This design was run with modified .lib files in place of the original ASAP7 PDK's. Gate delays, capacitances and power were changed (see the excerpt below), so these are not the results of the original ASAP7. The PDK's .lef, .gds and wire RC files are unchanged.

<file path="src/rtl/hci_reset_ctrl.sv">
// HCI RESET_CONTROL servicing: drives core/queue resets from the self-clearing CSR bits,
// waits for per-queue completion and strobes the CSR bits back to 0.
module hci_reset_ctrl #(
  parameter int NUM_QUEUES      = 5,
  parameter int SOFT_RST_CYCLES = 16,
  parameter int ACK_TIMEOUT     = 255
) (
  input  logic                  clk_i,
  input  logic                  rst_ni,
  input  logic                  soft_rst_req_i,
  input  logic [NUM_QUEUES-1:0] queue_rst_req_i,
  output logic [NUM_QUEUES-1:0] queue_rst_o,
  input  logic [NUM_QUEUES-1:0] queue_rst_done_i,
  output logic                  core_soft_rst_o,
  output logic                  soft_rst_clr_we_o,
  output logic [NUM_QUEUES-1:0] queue_rst_clr_we_o,
  output logic                  busy_o,
  output logic                  err_timeout_o,
  input  logic                  err_clr_i,
  output logic [2:0]            state_o
);

  localparam int MAX_CYC = (SOFT_RST_CYCLES > ACK_TIMEOUT) ? SOFT_RST_CYCLES : ACK_TIMEOUT;
  localparam int CW      = $clog2(MAX_CYC + 1);
  localparam logic [CW-1:0] SOFT_LOAD = CW'(SOFT_RST_CYCLES - 1);
  localparam logic [CW-1:0] ACK_LOAD  = CW'(ACK_TIMEOUT - 1);

  typedef enum logic [2:0] {
    IDLE        = 3'd0,
    SOFT_ASSERT = 3'd1,
    WAIT_DONE   = 3'd2,
    CLEAR       = 3'd3,
    HOLDOFF     = 3'd4
  } state_e;

  state_e                  state_q, state_d;
  logic [NUM_QUEUES-1:0]   pending_q, pending_d;
  logic [NUM_QUEUES-1:0]   outstanding_q, outstanding_d;
  logic [NUM_QUEUES-1:0]   latched_q, latched_d;
  logic [NUM_QUEUES-1:0]   outstanding_masked;
  logic                    soft_flag_q, soft_flag_d;
  logic [CW-1:0]           cnt_q, cnt_d;
  logic                    err_q;
  logic                    err_set;

  // Handshake: queue_rst_o[i] is a level request held until queue_rst_done_i[i] is
  // sampled high in WAIT_DONE; the request drops on the following cycle. Done is a
  // level that may already be high when the request rises and then counts at once.
  assign outstanding_masked = outstanding_q & ~queue_rst_done_i;

  always_ff @(posedge clk_i or negedge rst_ni) begin
    if (!rst_ni) begin
      state_q       <= IDLE;
      pending_q     <= '0;
      outstanding_q <= '0;
      latched_q     <= '0;
      soft_flag_q   <= 1'b0;
      cnt_q         <= '0;
      err_q         <= 1'b0;
    end else begin
      state_q       <= state_d;
      pending_q     <= pending_d;
      outstanding_q <= outstanding_d;
      latched_q     <= latched_d;
      soft_flag_q   <= soft_flag_d;
      cnt_q         <= cnt_d;
      if (err_set) begin
        err_q <= 1'b1;
      end else if (err_clr_i) begin
        err_q <= 1'b0;
      end
    end
  end

  always_comb begin
    state_d            = state_q;
    pending_d          = pending_q;
    outstanding_d      = outstanding_q;
    latched_d          = latched_q;
    soft_flag_d        = soft_flag_q;
    cnt_d              = cnt_q;
    err_set            = 1'b0;
    queue_rst_o        = '0;
    core_soft_rst_o    = 1'b0;
    soft_rst_clr_we_o  = 1'b0;
    queue_rst_clr_we_o = '0;

    case (state_q)
      IDLE: begin
        if (soft_rst_req_i) begin
          // Queue bits set alongside soft reset are covered by it and cleared with it.
          pending_d   = '1;
          latched_d   = queue_rst_req_i;
          soft_flag_d = 1'b1;
          cnt_d       = SOFT_LOAD;
          state_d     = SOFT_ASSERT;
        end else if (|queue_rst_req_i) begin
          pending_d     = queue_rst_req_i;
          outstanding_d = queue_rst_req_i;
          latched_d     = '0;
          soft_flag_d   = 1'b0;
          cnt_d         = ACK_LOAD;
          state_d       = WAIT_DONE;
        end
      end

      SOFT_ASSERT: begin
        core_soft_rst_o = 1'b1;
        queue_rst_o     = '1;
        if (cnt_q == '0) begin
          cnt_d         = ACK_LOAD;
          outstanding_d = pending_q;
          state_d       = WAIT_DONE;
        end else begin
          cnt_d = cnt_q - CW'(1);
        end
      end

      WAIT_DONE: begin
        queue_rst_o   = outstanding_q;
        outstanding_d = outstanding_masked;
        if (outstanding_masked == '0) begin
          state_d = CLEAR;
        end else if (cnt_q == '0) begin
          err_set       = 1'b1;
          outstanding_d = '0;
          state_d       = CLEAR;
        end else begin
          cnt_d = cnt_q - CW'(1);
        end
      end

      CLEAR: begin
        queue_rst_clr_we_o = soft_flag_q ? latched_q : pending_q;
        soft_rst_clr_we_o  = soft_flag_q;
        state_d            = HOLDOFF;
      end

      // One idle cycle lets the CSR write land before request levels are sampled again.
      HOLDOFF: begin
        state_d = IDLE;
      end

      default: begin
        state_d = IDLE;
      end
    endcase
  end

  assign busy_o        = (state_q != IDLE);
  assign err_timeout_o = err_q;
  assign state_o       = state_q;

endmodule

</file>
<file path="config.mk">
export PLATFORM = asap7
export DESIGN_NAME = hci_reset_ctrl
export DESIGN_NICKNAME = d
export VERILOG_FILES = /design/src/rtl/hci_reset_ctrl.sv
export SDC_FILE = /design/constraint.sdc
export NUM_CORES = 1
export LEC_CHECK = 0
export BUFFER_PORTS_ARGS = -buffer_cell BUFx2_ASAP7_75t_R
export CORE_ASPECT_RATIO = 1.5
export CORE_MARGIN = 1.2
export CORE_UTILIZATION = 56
export CORNER = TC
export CTS_BUF_LIST = BUFx2_ASAP7_75t_R BUFx4_ASAP7_75t_R BUFx8_ASAP7_75t_R
export CTS_CLUSTER_SIZE = 24
export DETAILED_ROUTE_END_ITERATION = 10
export PLACE_DENSITY = 0.8
export SLEW_MARGIN = 20
export SYNTH_ARGS = -nofsm -noshare
export SYNTH_HDL_FRONTEND = slang
export SYNTH_SLANG_ARGS = --single-unit
export TC_NLDM_LIB_FILES = /design/modified/asap7sc7p5t_AO_RVT_TT_nldm_211120.lib /design/modified/asap7sc7p5t_INVBUF_RVT_TT_nldm_220122.lib /design/modified/asap7sc7p5t_OA_RVT_TT_nldm_211120.lib /design/modified/asap7sc7p5t_SIMPLE_RVT_TT_nldm_211120.lib /design/modified/asap7sc7p5t_SEQ_RVT_TT_nldm_220123.lib
</file>
<file path="constraint.sdc">
# times in ps, capacitances in fF
create_clock -name clk_i -period 850 [get_ports clk_i]
set_clock_uncertainty 15 [all_clocks]
set_input_delay 42.5 -clock clk_i [delete_from_list [all_inputs] [get_ports clk_i]]
set_output_delay 42.5 -clock clk_i [all_outputs]
set_load 3 [all_outputs]
</file>
<file path="asap7_excerpts/config.mk">
# Some lines of asap7/config.mk
# The design's config.mk overrides what is set with ?=.
export DONT_USE_CELLS          = *x1p*_ASAP7* *xp*_ASAP7*
export DONT_USE_CELLS          += SDF* ICG*
export IO_PLACER_H             ?= M4
export IO_PLACER_V             ?= M5
export MIN_ROUTING_LAYER       ?= M2
export MIN_CLK_ROUTING_LAYER   ?= M4
export MAX_ROUTING_LAYER       ?= M7
</file>
<file path="asap7_excerpts/tech.lef">
# Some lines of asap7/lef/asap7_tech_1x_201209.lef
LAYER M2
  TYPE ROUTING ;
  DIRECTION HORIZONTAL ;
  WIDTH 0.018 ;
  PITCH 0.045 0.036 ;
END M2
LAYER M3
  TYPE ROUTING ;
  DIRECTION VERTICAL ;
  PITCH 0.036 ;
  WIDTH 0.018 ;
END M3
LAYER M4
  TYPE ROUTING ;
  DIRECTION HORIZONTAL ;
  PITCH 0.048 ;
  WIDTH 0.024 ;
END M4
LAYER M5
  TYPE ROUTING ;
  DIRECTION VERTICAL ;
  PITCH 0.048 ;
  WIDTH 0.024 ;
END M5
LAYER M6
  TYPE ROUTING ;
  DIRECTION HORIZONTAL ;
  PITCH 0.064 ;
  WIDTH 0.032 ;
END M6
LAYER M7
  TYPE ROUTING ;
  DIRECTION VERTICAL ;
  PITCH 0.064 ;
  WIDTH 0.032 ;
  TYPE ROUTING ;
  DIRECTION VERTICAL ;
END M7
# Some lines of asap7/lef/asap7sc7p5t_28_R_1x_220121a.lef
SITE asap7sc7p5t
  CLASS CORE ;
  SIZE 0.054 BY 0.270 ;
END asap7sc7p5t
</file>
<file path="asap7_excerpts/setRC.tcl">
# Some lines of asap7/setRC.tcl
# Resistance in kohm and capacitance in fF, per um of wire. Final timing uses extracted values instead.
set_layer_rc -layer M2 -resistance 4.62311E-02 -capacitance 1.84542E-01
set_layer_rc -layer M3 -resistance 3.63251E-02 -capacitance 1.53955E-01
set_layer_rc -layer M4 -resistance 2.03083E-02 -capacitance 1.89434E-01
set_layer_rc -layer M5 -resistance 1.93005E-02 -capacitance 1.71593E-01
set_layer_rc -layer M6 -resistance 1.18619E-02 -capacitance 1.76146E-01
set_layer_rc -layer M7 -resistance 1.25311E-02 -capacitance 1.47030E-01
set_wire_rc -signal -resistance 3.23151E-02 -capacitance 1.73323E-01
set_wire_rc -clock -resistance 5.13971E-02 -capacitance 1.44549E-01
</file>
<file path="asap7_excerpts/modified/cells.lib">
/* modified .lib: these are not the original PDK's values */
/* An excerpt, not the whole library; the values are the modified ones that the flow read. It holds,
   for a selection of cell families, the type with the most instances after synthesis. It also
   covers part of the worst setup path after synthesis. Delay tables are given for some arcs of that
   path, cut to the rows and columns near its slews and loads. Of an arc's conditions, only those
   that set its delay on the path are kept. The other tables are samples, cut to their first index
   points. All files have the units and conditions of the first. Everything else is left out. */
/* /design/modified/asap7sc7p5t_AO_RVT_TT_nldm_211120.lib (modified) */
library (asap7sc7p5t_AO_RVT_TT_nldm_211120) {
  delay_model : table_lookup;
  capacitive_load_unit (1,ff);
  leakage_power_unit : "1pW";
  time_unit : "1ps";
  voltage_unit : "1V";
  nom_voltage : 0.7;
  lu_table_template (delay_template_7x7_x1) {
    variable_1 : input_net_transition;
    variable_2 : total_output_net_capacitance;
  }
  power_lut_template (power_template_7x7_x1) {
    variable_1 : input_transition_time;
    variable_2 : total_output_net_capacitance;
  }
  cell (AO21x1_ASAP7_75t_R) {
    area : 0.08748;
    leakage_power () {
      value : 104.346;
    }
    pin (Y) {
      direction : output;
      function : "(A1 * A2) + (B)";
      max_capacitance : 46.08;
      timing () {
        related_pin : "B";
        timing_sense : positive_unate;
        timing_type : combinational;
        when : "(!A1 * A2)";
        cell_fall (delay_template_7x7_x1) {
          index_1 ("10, 20, 40");
          index_2 ("0.72, 1.44, 2.88");
          values ( \
            "16.5438, 18.8324, 22.78", \
            "18.463, 20.7364, 24.6906", \
            "21.7063, 24.0563, 28.0748" \
          );
        }
      }
      internal_power () {
        related_pin : "B";
        when : "(!A1 * !A2)";
        rise_power (power_template_7x7_x1) {
          index_1 ("5, 10, 20");
          index_2 ("0.72, 1.44");
          values ( \
            "0.0899541, 0.0935621", \
            "0.0862517, 0.0896559", \
            "0.082624, 0.0854931" \
          );
        }
      }
    }
    pin (A1) {
      direction : input;
      capacitance : 0.756194;
    }
    pin (A2) {
      direction : input;
      capacitance : 0.775227;
    }
    pin (B) {
      direction : input;
      capacitance : 0.776202;
    }
  }
}
/* /design/modified/asap7sc7p5t_INVBUF_RVT_TT_nldm_220122.lib (modified) */
library (asap7sc7p5t_INVBUF_RVT_TT_nldm_211120) {
  lu_table_template (delay_template_7x7_x1) {
    variable_1 : input_net_transition;
    variable_2 : total_output_net_capacitance;
  }
  power_lut_template (power_template_7x7_x1) {
    variable_1 : input_transition_time;
    variable_2 : total_output_net_capacitance;
  }
  cell (BUFx6f_ASAP7_75t_R) {
    area : 0.1458;
    leakage_power () {
      value : 667.113;
    }
    pin (Y) {
      direction : output;
      function : "A";
      max_capacitance : 184.32;
      timing () {
        related_pin : "A";
        timing_sense : positive_unate;
        timing_type : combinational;
        cell_fall (delay_template_7x7_x1) {
          index_1 ("20, 40, 80");
          index_2 ("5.76, 11.52");
          values ( \
            "28.879, 33.5134", \
            "36.4108, 41.2062", \
            "46.8794, 51.8749" \
          );
        }
      }
    }
    pin (A) {
      direction : input;
      capacitance : 1.81633;
    }
  }
  cell (INVx1_ASAP7_75t_R) {
    area : 0.04374;
    leakage_power () {
      value : 65.4833;
    }
    pin (Y) {
      direction : output;
      function : "!A";
      max_capacitance : 46.08;
      internal_power () {
        related_pin : "A";
        rise_power (power_template_7x7_x1) {
          index_1 ("5, 10, 20");
          index_2 ("0.72, 1.44, 2.88");
          values ( \
            "0.119144, 0.122262, 0.124368", \
            "0.113912, 0.116853, 0.117754", \
            "0.112078, 0.113937, 0.117632" \
          );
        }
      }
    }
    pin (A) {
      direction : input;
      capacitance : 0.719116;
    }
  }
  cell (INVx3_ASAP7_75t_R) {
    area : 0.0729;
    pin (Y) {
      direction : output;
      function : "!A";
      max_capacitance : 92.16;
      timing () {
        related_pin : "A";
        timing_sense : negative_unate;
        timing_type : combinational;
        cell_rise (delay_template_7x7_x1) {
          index_1 ("5, 10, 20, 40");
          index_2 ("2.88, 5.76");
          values ( \
            "7.13652, 10.6834", \
            "8.82828, 12.3962", \
            "11.7303, 15.8945", \
            "15.8867, 21.5801" \
          );
        }
      }
    }
    pin (A) {
      direction : input;
      capacitance : 2.04956;
    }
  }
}
/* /design/modified/asap7sc7p5t_OA_RVT_TT_nldm_211120.lib (modified) */
library (asap7sc7p5t_OA_RVT_TT_nldm_211120) {
  lu_table_template (delay_template_7x7_x1) {
    variable_1 : input_net_transition;
    variable_2 : total_output_net_capacitance;
  }
  cell (OA211x2_ASAP7_75t_R) {
    area : 0.11664;
    leakage_power () {
      value : 156.862;
    }
    pin (Y) {
      direction : output;
      function : "(A1 * B * C) + (A2 * B * C)";
      max_capacitance : 92.16;
      timing () {
        related_pin : "A1";
        timing_sense : positive_unate;
        timing_type : combinational;
        cell_rise (delay_template_7x7_x1) {
          index_1 ("5, 10, 20");
          index_2 ("1.44, 2.88");
          values ( \
            "21.0999, 24.4578", \
            "22.23, 25.5921", \
            "24.7124, 28.0624" \
          );
        }
      }
    }
    pin (A1) {
      direction : input;
      capacitance : 0.527139;
    }
    pin (A2) {
      direction : input;
      capacitance : 0.558261;
    }
    pin (B) {
      direction : input;
      capacitance : 0.425317;
    }
    pin (C) {
      direction : input;
      capacitance : 0.43681;
    }
  }
}
/* /design/modified/asap7sc7p5t_SIMPLE_RVT_TT_nldm_211120.lib (modified) */
library (asap7sc7p5t_SIMPLE_RVT_TT_nldm_211120) {
  lu_table_template (delay_template_7x7_x1) {
    variable_1 : input_net_transition;
    variable_2 : total_output_net_capacitance;
  }
  cell (AND2x2_ASAP7_75t_R) {
    area : 0.08748;
    leakage_power () {
      value : 136.305;
    }
    pin (Y) {
      direction : output;
      function : "(A * B)";
      max_capacitance : 92.16;
    }
    pin (A) {
      direction : input;
      capacitance : 0.734656;
    }
    pin (B) {
      direction : input;
      capacitance : 0.800009;
    }
  }
  cell (AND3x2_ASAP7_75t_R) {
    area : 0.10206;
    pin (Y) {
      direction : output;
      function : "(A * B * C)";
      max_capacitance : 92.16;
      timing () {
        related_pin : "C";
        timing_sense : positive_unate;
        timing_type : combinational;
        cell_fall (delay_template_7x7_x1) {
          index_1 ("40, 80, 160");
          index_2 ("2.88, 5.76");
          values ( \
            "29.3704, 34.0634", \
            "37.489, 42.3103", \
            "48.5585, 53.7099" \
          );
        }
      }
    }
    pin (A) {
      direction : input;
      capacitance : 0.897496;
    }
    pin (B) {
      direction : input;
      capacitance : 0.837224;
    }
    pin (C) {
      direction : input;
      capacitance : 0.887853;
    }
  }
  cell (NAND2x1_ASAP7_75t_R) {
    area : 0.08748;
    leakage_power () {
      value : 100.359;
    }
    pin (Y) {
      direction : output;
      function : "(!A) + (!B)";
      max_capacitance : 46.08;
      timing () {
        related_pin : "A";
        timing_sense : negative_unate;
        timing_type : combinational;
        cell_rise (delay_template_7x7_x1) {
          index_1 ("5, 10");
          index_2 ("0.72, 1.44, 2.88");
          values ( \
            "14.3204, 18.411, 26.3895", \
            "16.6876, 20.9125, 28.8644" \
          );
        }
      }
    }
    pin (A) {
      direction : input;
      capacitance : 1.0991;
    }
    pin (B) {
      direction : input;
      capacitance : 1.09927;
    }
  }
  cell (NOR2x1_ASAP7_75t_R) {
    area : 0.08748;
    leakage_power () {
      value : 136.224;
    }
    pin (Y) {
      direction : output;
      function : "(!A * !B)";
      max_capacitance : 46.08;
    }
    pin (A) {
      direction : input;
      capacitance : 1.24169;
    }
    pin (B) {
      direction : input;
      capacitance : 1.2613;
    }
  }
  cell (NOR3x1_ASAP7_75t_R) {
    area : 0.16038;
    pin (Y) {
      direction : output;
      function : "(!A * !B * !C)";
      max_capacitance : 46.08;
      timing () {
        related_pin : "B";
        timing_sense : negative_unate;
        timing_type : combinational;
        cell_fall (delay_template_7x7_x1) {
          index_1 ("5, 10, 20, 40");
          index_2 ("1.44, 2.88, 5.76");
          values ( \
            "14.1441, 19.2683, 29.5101", \
            "15.8129, 21.1088, 31.3134", \
            "19.501, 24.76, 35.0749", \
            "25.7908, 32.2871, 42.8319" \
          );
        }
      }
    }
    pin (A) {
      direction : input;
      capacitance : 1.63164;
    }
    pin (B) {
      direction : input;
      capacitance : 1.58498;
    }
    pin (C) {
      direction : input;
      capacitance : 1.53165;
    }
  }
  cell (OR3x1_ASAP7_75t_R) {
    area : 0.08748;
    leakage_power () {
      value : 134.35;
    }
    pin (Y) {
      direction : output;
      function : "(A) + (B) + (C)";
      max_capacitance : 46.08;
    }
    pin (A) {
      direction : input;
      capacitance : 0.768962;
    }
    pin (B) {
      direction : input;
      capacitance : 0.718981;
    }
    pin (C) {
      direction : input;
      capacitance : 0.719352;
    }
  }
  cell (OR4x2_ASAP7_75t_R) {
    area : 0.11664;
    pin (Y) {
      direction : output;
      function : "(A) + (B) + (C) + (D)";
      max_capacitance : 92.16;
      timing () {
        related_pin : "A";
        timing_sense : positive_unate;
        timing_type : combinational;
        cell_fall (delay_template_7x7_x1) {
          index_1 ("10, 20, 40, 80");
          index_2 ("5.76, 11.52");
          values ( \
            "66.96, 81.9732", \
            "69.7281, 84.7366", \
            "76.6624, 91.6819", \
            "90.1857, 105.296" \
          );
        }
      }
    }
    pin (A) {
      direction : input;
      capacitance : 0.772528;
    }
    pin (B) {
      direction : input;
      capacitance : 0.71705;
    }
    pin (C) {
      direction : input;
      capacitance : 0.712821;
    }
    pin (D) {
      direction : input;
      capacitance : 0.735459;
    }
  }
  cell (TIEHIx1_ASAP7_75t_R) {
    area : 0.04374;
    leakage_power () {
      value : 0.78915;
    }
    pin (H) {
      direction : output;
      function : "1";
    }
  }
  cell (XOR2x2_ASAP7_75t_R) {
    area : 0.16038;
    leakage_power () {
      value : 224.937;
    }
    pin (Y) {
      direction : output;
      function : "(A * !B) + (!A * B)";
      max_capacitance : 92.16;
      timing () {
        related_pin : "A";
        timing_sense : positive_unate;
        timing_type : combinational;
        when : "!B";
        cell_rise (delay_template_7x7_x1) {
          index_1 ("5, 10");
          index_2 ("1.44, 2.88");
          values ( \
            "28.2207, 33.0068", \
            "29.6986, 34.4814" \
          );
        }
      }
    }
    pin (A) {
      direction : input;
      capacitance : 1.07738;
    }
    pin (B) {
      direction : input;
      capacitance : 1.13728;
    }
  }
}
/* /design/modified/asap7sc7p5t_SEQ_RVT_TT_nldm_220123.lib (modified) */
library (asap7sc7p5t_SEQ_RVT_TT_nldm_220123) {
  lu_table_template (delay_template_7x7) {
    variable_1 : input_net_transition;
    variable_2 : total_output_net_capacitance;
  }
  power_lut_template (passive_power_template_7x1) {
    variable_1 : input_transition_time;
  }
  cell (DFFASRHQNx1_ASAP7_75t_R) {
    area : 0.37908;
    leakage_power () {
      value : 262.585;
    }
    pin (QN) {
      direction : output;
      function : "IQN";
      max_capacitance : 46.08;
      timing () {
        related_pin : "CLK";
        timing_sense : non_unate;
        timing_type : rising_edge;
        cell_fall (delay_template_7x7) {
          index_1 ("5, 10, 20");
          index_2 ("5.76, 11.52");
          values ( \
            "100.807, 127.825", \
            "102.968, 129.993", \
            "107.172, 134.199" \
          );
        }
      }
    }
    pin (CLK) {
      direction : input;
      capacitance : 0.555479;
      internal_power () {
        when : "(!D * !RESETN * !SETN * !QN)";
        rise_power (passive_power_template_7x1) {
          index_1 ("5, 10, 20");
          values ( \
            "0.141517, 0.139977, 0.137391" \
          );
        }
      }
    }
    pin (D) {
      direction : input;
      capacitance : 0.674015;
    }
    pin (RESETN) {
      direction : input;
      capacitance : 0.887748;
    }
    pin (SETN) {
      direction : input;
      capacitance : 1.29534;
    }
    ff (IQN,IQNN) {
      clear : "!SETN";
      clocked_on : "CLK";
      next_state : "!D";
      preset : "!RESETN";
    }
  }
}
</file>
(results with the modified .lib)
Yosys cells after proc, flatten, opt, wreduce, memory -nomap -nowiden --
Cells that the tools add are included.
Word-level totals: register bits after elaboration 28, logic and storage cells 65, output and inout port bits 17, bits of input ports 14
Operators by class: bitwise gates (word level) 2, reduce and logical (&&, ||, !) cells 12, equality and inequality tests 10, mux-type cells 33, add/sub/neg operators 1
Operator list (number):
- $mux 5 | 10
- $mux 8 | 5
- $pmux 8 s3 | 1
- $mux 3 | 5
- $pmux 5 s3 | 1
- $pmux 3 s4 | 1
- $ne 2x2->1 const B | 5
- $pmux 5 s2 | 1
- $mux 1 | 9
- $logic_not 8->1 | 1
- $reduce_and 4->1 | 2
- $sub 8x1->8 const B | 1
- $eq 3x2->1 const B | 2
- $ne 3x3->1 const B | 2
- $reduce_bool 3->1 | 2
- $and 5x5->5 | 1
- $logic_not 5->1 | 1
- $not 5->5 | 1
- $reduce_or 5->1 | 1
- $reduce_bool 2->1 | 2
- $eq 3x1->1 const B | 1
- $logic_not 3->1 | 1
- $reduce_and 3->1 | 1
- $reduce_and 2->1 | 1

Depth between registers and ports, before layout --
depth in word-level cells 6, mapped depth 8, mapped depth without buffers 6

Least setup slack after synthesis --
No wires, ideal clock.
path type flip-flop to flip-flop, start point register state_q[2], in the netlist state_o[2], end point register cnt_q[2], data required time 799.4 ps, clock period less this slack 371.3 ps, setup slack 478.7 ps, setup time 35.6 ps, arrival 320.7 ps, path buffers 1, cell stages (with the launch flop) 8, cells stage by stage DFFASRHQNx1 -> AND3x2 -> INVx3 -> NOR3x1 -> OR4x2 -> BUFx6f -> AO21x1 -> AOI22x1
On the way: longest elaborated chain between the ends 3, elaborated cells on any way between the ends 9, classes of those cells 5 x eq/ne; 1 x mux; 3 x reduce/logical
RTL lines:
- from (decl) | line 36 | state_e state_q, state_d;
- from (signal assigned) | line 61 | state_q <= state_d;
- $eq 3x2->1 (tied with other cells) | line 88 | case (state_q)
- $ne 2x2->1 (no source line) (tied with other cells)
- $reduce_and 4->1 (no source line)
- to (signal assigned) | line 66 | cnt_q <= cnt_d;
- to (decl) | line 42 | logic [CW-1:0] cnt_q, cnt_d;
Several ways; a longest one is shown, not always the timed one. A chain may end at the register's enable or synchronous reset.

Final worst setup path --
start point register state_q[2], in the netlist state_o[2], end point output queue_rst_o[1]
On the way: longest elaborated chain between the ends 2, elaborated cells on any way between the ends 3, classes of those cells 2 x eq/ne; 1 x mux
RTL lines:
- $eq 3x2->1 or $eq 3x1->1 (tied branches) | line 88
- $pmux 5 s2 * | line 88
- to (decl) | line 12 | output logic [NUM_QUEUES-1:0] queue_rst_o,
Every way passes the cells marked *; elsewhere a longest branch is shown, timed or not.

Cells and area after synthesis, for the excerpt's cell types --
Instances and area:
- INVx1 | number 30, area 1.312 µm²
- DFFASRHQNx1 | number 28, area 10.614 µm²
- AO21x1 | number 15, area 1.312 µm²
- NAND2x1 | number 14, area 1.225 µm²
- OA211x2 | number 6, area 0.700 µm²
- AND2x2 | number 5, area 0.437 µm²
- NOR2x1 | number 5, area 0.437 µm²
- BUFx6f | number 4, area 0.583 µm²
- OR3x1 | number 3, area 0.262 µm²
- XOR2x2 | number 2, area 0.321 µm²
- AND3x2 | number 2, area 0.204 µm²
- NOR3x1 | number 1, area 0.160 µm²
- OR4x2 | number 1, area 0.117 µm²
- INVx3 | number 1, area 0.073 µm²
- TIEHIx1 | number 1, area 0.044 µm²
- types not in the excerpt (20) | number 59, area 7.640 µm²
- total | number 177, area 25.442 µm²

Slew, load and delay along the worst setup path after synthesis --
No wires, ideal clock.
Launch: path type flip-flop to flip-flop, clock arrival at the launching flip-flop 0.0 ps
Arc by arc:
- DFFASRHQNx1 | timing arc CLK -> QN, edges rise -> fall, slew at the input 0.0 ps, fanout 8, load 6.83 fF, cell delay 103.6 ps
- AND3x2 | timing arc C -> Y, edges fall -> fall, slew at the input 78.7 ps, fanout 2, load 3.87 fF, cell delay 38.9 ps
- INVx3 | timing arc A -> Y, edges fall -> rise, slew at the input 16.9 ps, fanout 3, load 5.23 fF, cell delay 14.1 ps
- NOR3x1 | timing arc B -> Y, edges rise -> fall, slew at the input 17.8 ps, fanout 2, load 1.55 fF, cell delay 19.1 ps
- OR4x2 | timing arc A -> Y, edges fall -> fall, slew at the input 27.8 ps, fanout 5, load 6.05 fF, cell delay 73.2 ps
- BUFx6f | timing arc A -> Y, edges fall -> fall, slew at the input 42.0 ps, fanout 10, load 9.87 fF, cell delay 40.4 ps
- AO21x1 | timing arc B -> Y, edges fall -> fall, slew at the input 20.7 ps, fanout 1, load 1.64 fF, cell delay 21.4 ps
- AOI22x1 | timing arc A2 -> Y, edges fall -> rise, slew at the input 12.4 ps, fanout 1, load 0.67 fF, cell delay 10.0 ps
End of the path: arrival 320.7 ps, data required time 799.4 ps, setup slack 478.7 ps

(results with the modified .lib)
==> summary.md <==
| Metric | Value |
|---|---|
| Distinct cells, synth | 35 |
| Commonest non-fill, non-tap cell in the layout | BUFx2 |
| Critical path buffers and inverters | 1 |
| Num Clock Sinks | 28 |
| Nets | 280 |
| Power Dens Cells | 8310 nW/um^2 |
| DP HPWL | about 380 um |
| Post-Syn Area | 25.4 um^2 |
| Final setup fails | 0 |
| Sequential power share | 21.6% |
| Routed wire length | 534 um |
| Routed Antenna Nets | 0 |
| Global-route wire length before repair | 855 um |
| Peak VDD IR | 3.89 mV |
| Status | complete, no violations |
| Slowest cell delay on critical path | 127 ps |
| Row cnt | 30 |
| Max Clock Freq | roughly 2300 MHz |
| Die Width | 7.90 um |
| N_diodes | 0 |
| Final non-filler cell total | 324 |
| Multi-input logic area | ~12 um^2 |
| CTS Buf Count | 3 |
| Clk Latency, worst-skew pair | approximately 70 ps |
| CP Capture Type | output port |
| Clock share of power | 5.9% |
| Leak pwr | 23.7 nW |
| Final Hold Vio Count | 0 |
| Max Cap Violations | 0 |
| Switch share | 58.7% |
| Sw Pwr | between 0.15 and 0.2 mW |
| Gpl congestion | 0.483 |
| Flops & latches, synth | 28 |
| Tightest Pin Transition | 181 ps |
| Port Buffers | 30 |
| Clk buf depth | 2 |
| Mean routed wirelength per cell | 1.65 um |
| Slew headroom | 43.3% |
| Crit path kind | reg2out |
| Vias | 2028 |
| Total Power | 0.268 mW |
| Vias in the first global route | ~1900 |
| CP Cell Sequence | NAND2x1 -> NOR2x1 -> AO21x1 -> BUFx2 |
| Placed Instance Area | between 20 and 30 um^2 |
| Final-report max-slew violation count | 0 |
| Worst-path clk slew | 62 ps |
| CP delay by family, top | flip-flops |
| Final period util | 51.3% |
| Syn Inst Count | 177 |
| Final Critical Period | 436 ps |
| Largest net degree at the start of global routing | 29 |
| Fillers | 240 |
| Worst Setup Start Kind | register |
| Maximum level of the CTS H-tree | 1 |
| Initial core utilization | 57.6% |
| P&R area growth vs syn | 26.6% |
| Post-CTS Hold Fix Bufs | 34 |
| Setup Fix Bufs, Post-CTS | 0 |
| Die area | around 84 um^2 |
| Worst Hold Class | in2reg |
| Total track usage | 8.02% |
| Sequential area share after synthesis | 41.7% |
| # IOs | 31 |
| Drt pass-1 iters | 3 |
| Layout cell share with drive strength beyond 1 | around two fifths |
| DP Worst Slack | 458 ps |
| Internal power | 0.111 mW |
| DRC | 0 |
| Synth warn | 1 |
| Final core occ | 72.9% |
| Critical Path RT | 793 ps |
| Crit-path max FO | 12 |
| Grt total ovfl | 0 |
| Routed vias/inst | 6.26 |
| Root Buffer | BUFx2 |
| Setup ws final | 414 ps |
| Height of the chip | 10.7 um |
| Worst EP arrival | roughly 380 ps |
| Max stage delay cell, worst path | DFFASRHQNx1 |
| TritonCTS clock tree | done |
| Setup TNS | 0 ps |
| Post-cts repair resize count | 0 |
| Core area | 44.2 um^2 |
| Initial drt markers | 19 |
| Placed Cells | ~290 |
| Worst Hold Slack | 8.05 ps |
| Mapped Avg Cell Area | 0.144 um^2 |
| Unrepaired setup endpoints after global routing | no |
| Cell area after layout | 32.2 um^2 |
| Most frequent cells in the layout | BUFx2 (67), INVx1 (30), DFFASRHQNx1 (28), TIEHIx1 (28), AO21x1 (15) |
| Comb power frac | between 70% and 80% |
| Register Area | 10.6 um^2 |
[logic make-up (layout without fill, tap and decap cells)]
| family | count (synthesis) | after routing | share of synthesized area, % |
|---|---|---|---|
| and+or+nand+nor | 40 | 40 | 14.9 |
| xor gates and xnor gates | 3 | 3 | 1.89 |
| DFF | 28 | 28 | 41.7 |
| AOI/OAI and AO/OA | 67 | 67 | 31.8 |
| buffers and inverters | 38 | 98 | 9.51 |
| other | 1 | 28 | 0.172 |
[power groups by stage]
stage / logic (mW) / clock network (mW) / registers [mW]
3_5_place_dp: 0.179 / 0 / 0.0585
2_1_floorplan: 0.169 / 0 / 0.0563
3_3_place_gp: 0.178 / 0 / 0.0584
4_1_cts: 0.192 / 0.0161 / 0.0577
6_report: 0.194 / 0.0159 / 0.0578
5_1_grt: 0.202 / 0.0172 / 0.0592
[flip-flops by register name (all words and copies together), names as in the netlist]
register and flops:
cnt_q 8, err_timeout_o 1, latched_q 5, outstanding_q 5, pending_q 5, soft_flag_q 1, state_o 3
[cell type report]
| cell class | count | area share (%) |
|---|---|---|
| well taps | 60 | 5.43 |
| inverters | 31 | 4.30 |
| multi-input cells | 110 | 38.4 |
| repair buffers | 64 | 14.5 |
| clock buffers | 3 | 0.679 |
| flip-flops and latches | 28 | 32.9 |
| tie cells | 28 | 3.80 |
[worst paths after layout]
check	startpoint	to	slack [ps]	cells after the start
max	state_o[2]$_DFFE_PN0P_	queue_rst_o[1]	414	4
min	soft_rst_req_i	cnt_q[0]$_DFFE_PN0P_	8	4
max reg2reg	state_o[2]$_DFFE_PN0P_	cnt_q[7]$_DFFE_PN0P_	447	6
min reg2reg	pending_q[3]$_DFFE_PN0P_	pending_q[3]$_DFFE_PN0P_	53	1
max in group asynchronous	rst_ni	cnt_q[6]$_DFFE_PN0P_	759	3
min in group asynchronous	rst_ni	cnt_q[2]$_DFFE_PN0P_	11	3
[metal layers]
layer  GRT usage [%]  wire [um]  vias to the layer above  share of wire [%]
M4              1.42         47                       29                8.8
M2              15.5        164                     1087                 31
M6                 0          0                        0                  0
M3              18.6        297                      142                 56
M7                 0          0                        -                  0
M5              2.88         25                        0                4.7
M1                 -          -                      770                  -
[Yosys cell counts (all sizes together)]
cell type	n	area share (%)
INV	31	5.4
DFFASRHQN	28	42
AO21	15	5.2
NAND2	15	5.4
AO22	11	6.0
AOI22	8	4.6
BUF	7	4.1
AND3	6	2.2
AOI21	6	2.8
OA211	6	2.8
OAI21	6	2.8
AND2	5	1.7
AO32	5	2.3
NOR2	5	1.7
OA21	5	2.0
OR3	3	1.0
AND4	2	0.80
OA22	2	1.1
XOR2	2	1.3
AND5	1	0.46
AO211	1	0.92
AOI221	1	0.80
NOR3	1	0.63
OA222	1	0.69
OR4	1	0.46
OR5	1	0.52
TIEHI	1	0.17
XNOR2	1	0.63
[tightest hold or removal path, stage by stage]
cell      delay (ps)
BUFx2             19
BUFx2             41
AOI221x1          16
AOI21x1            7
Power figures use the tool's default switching activity.
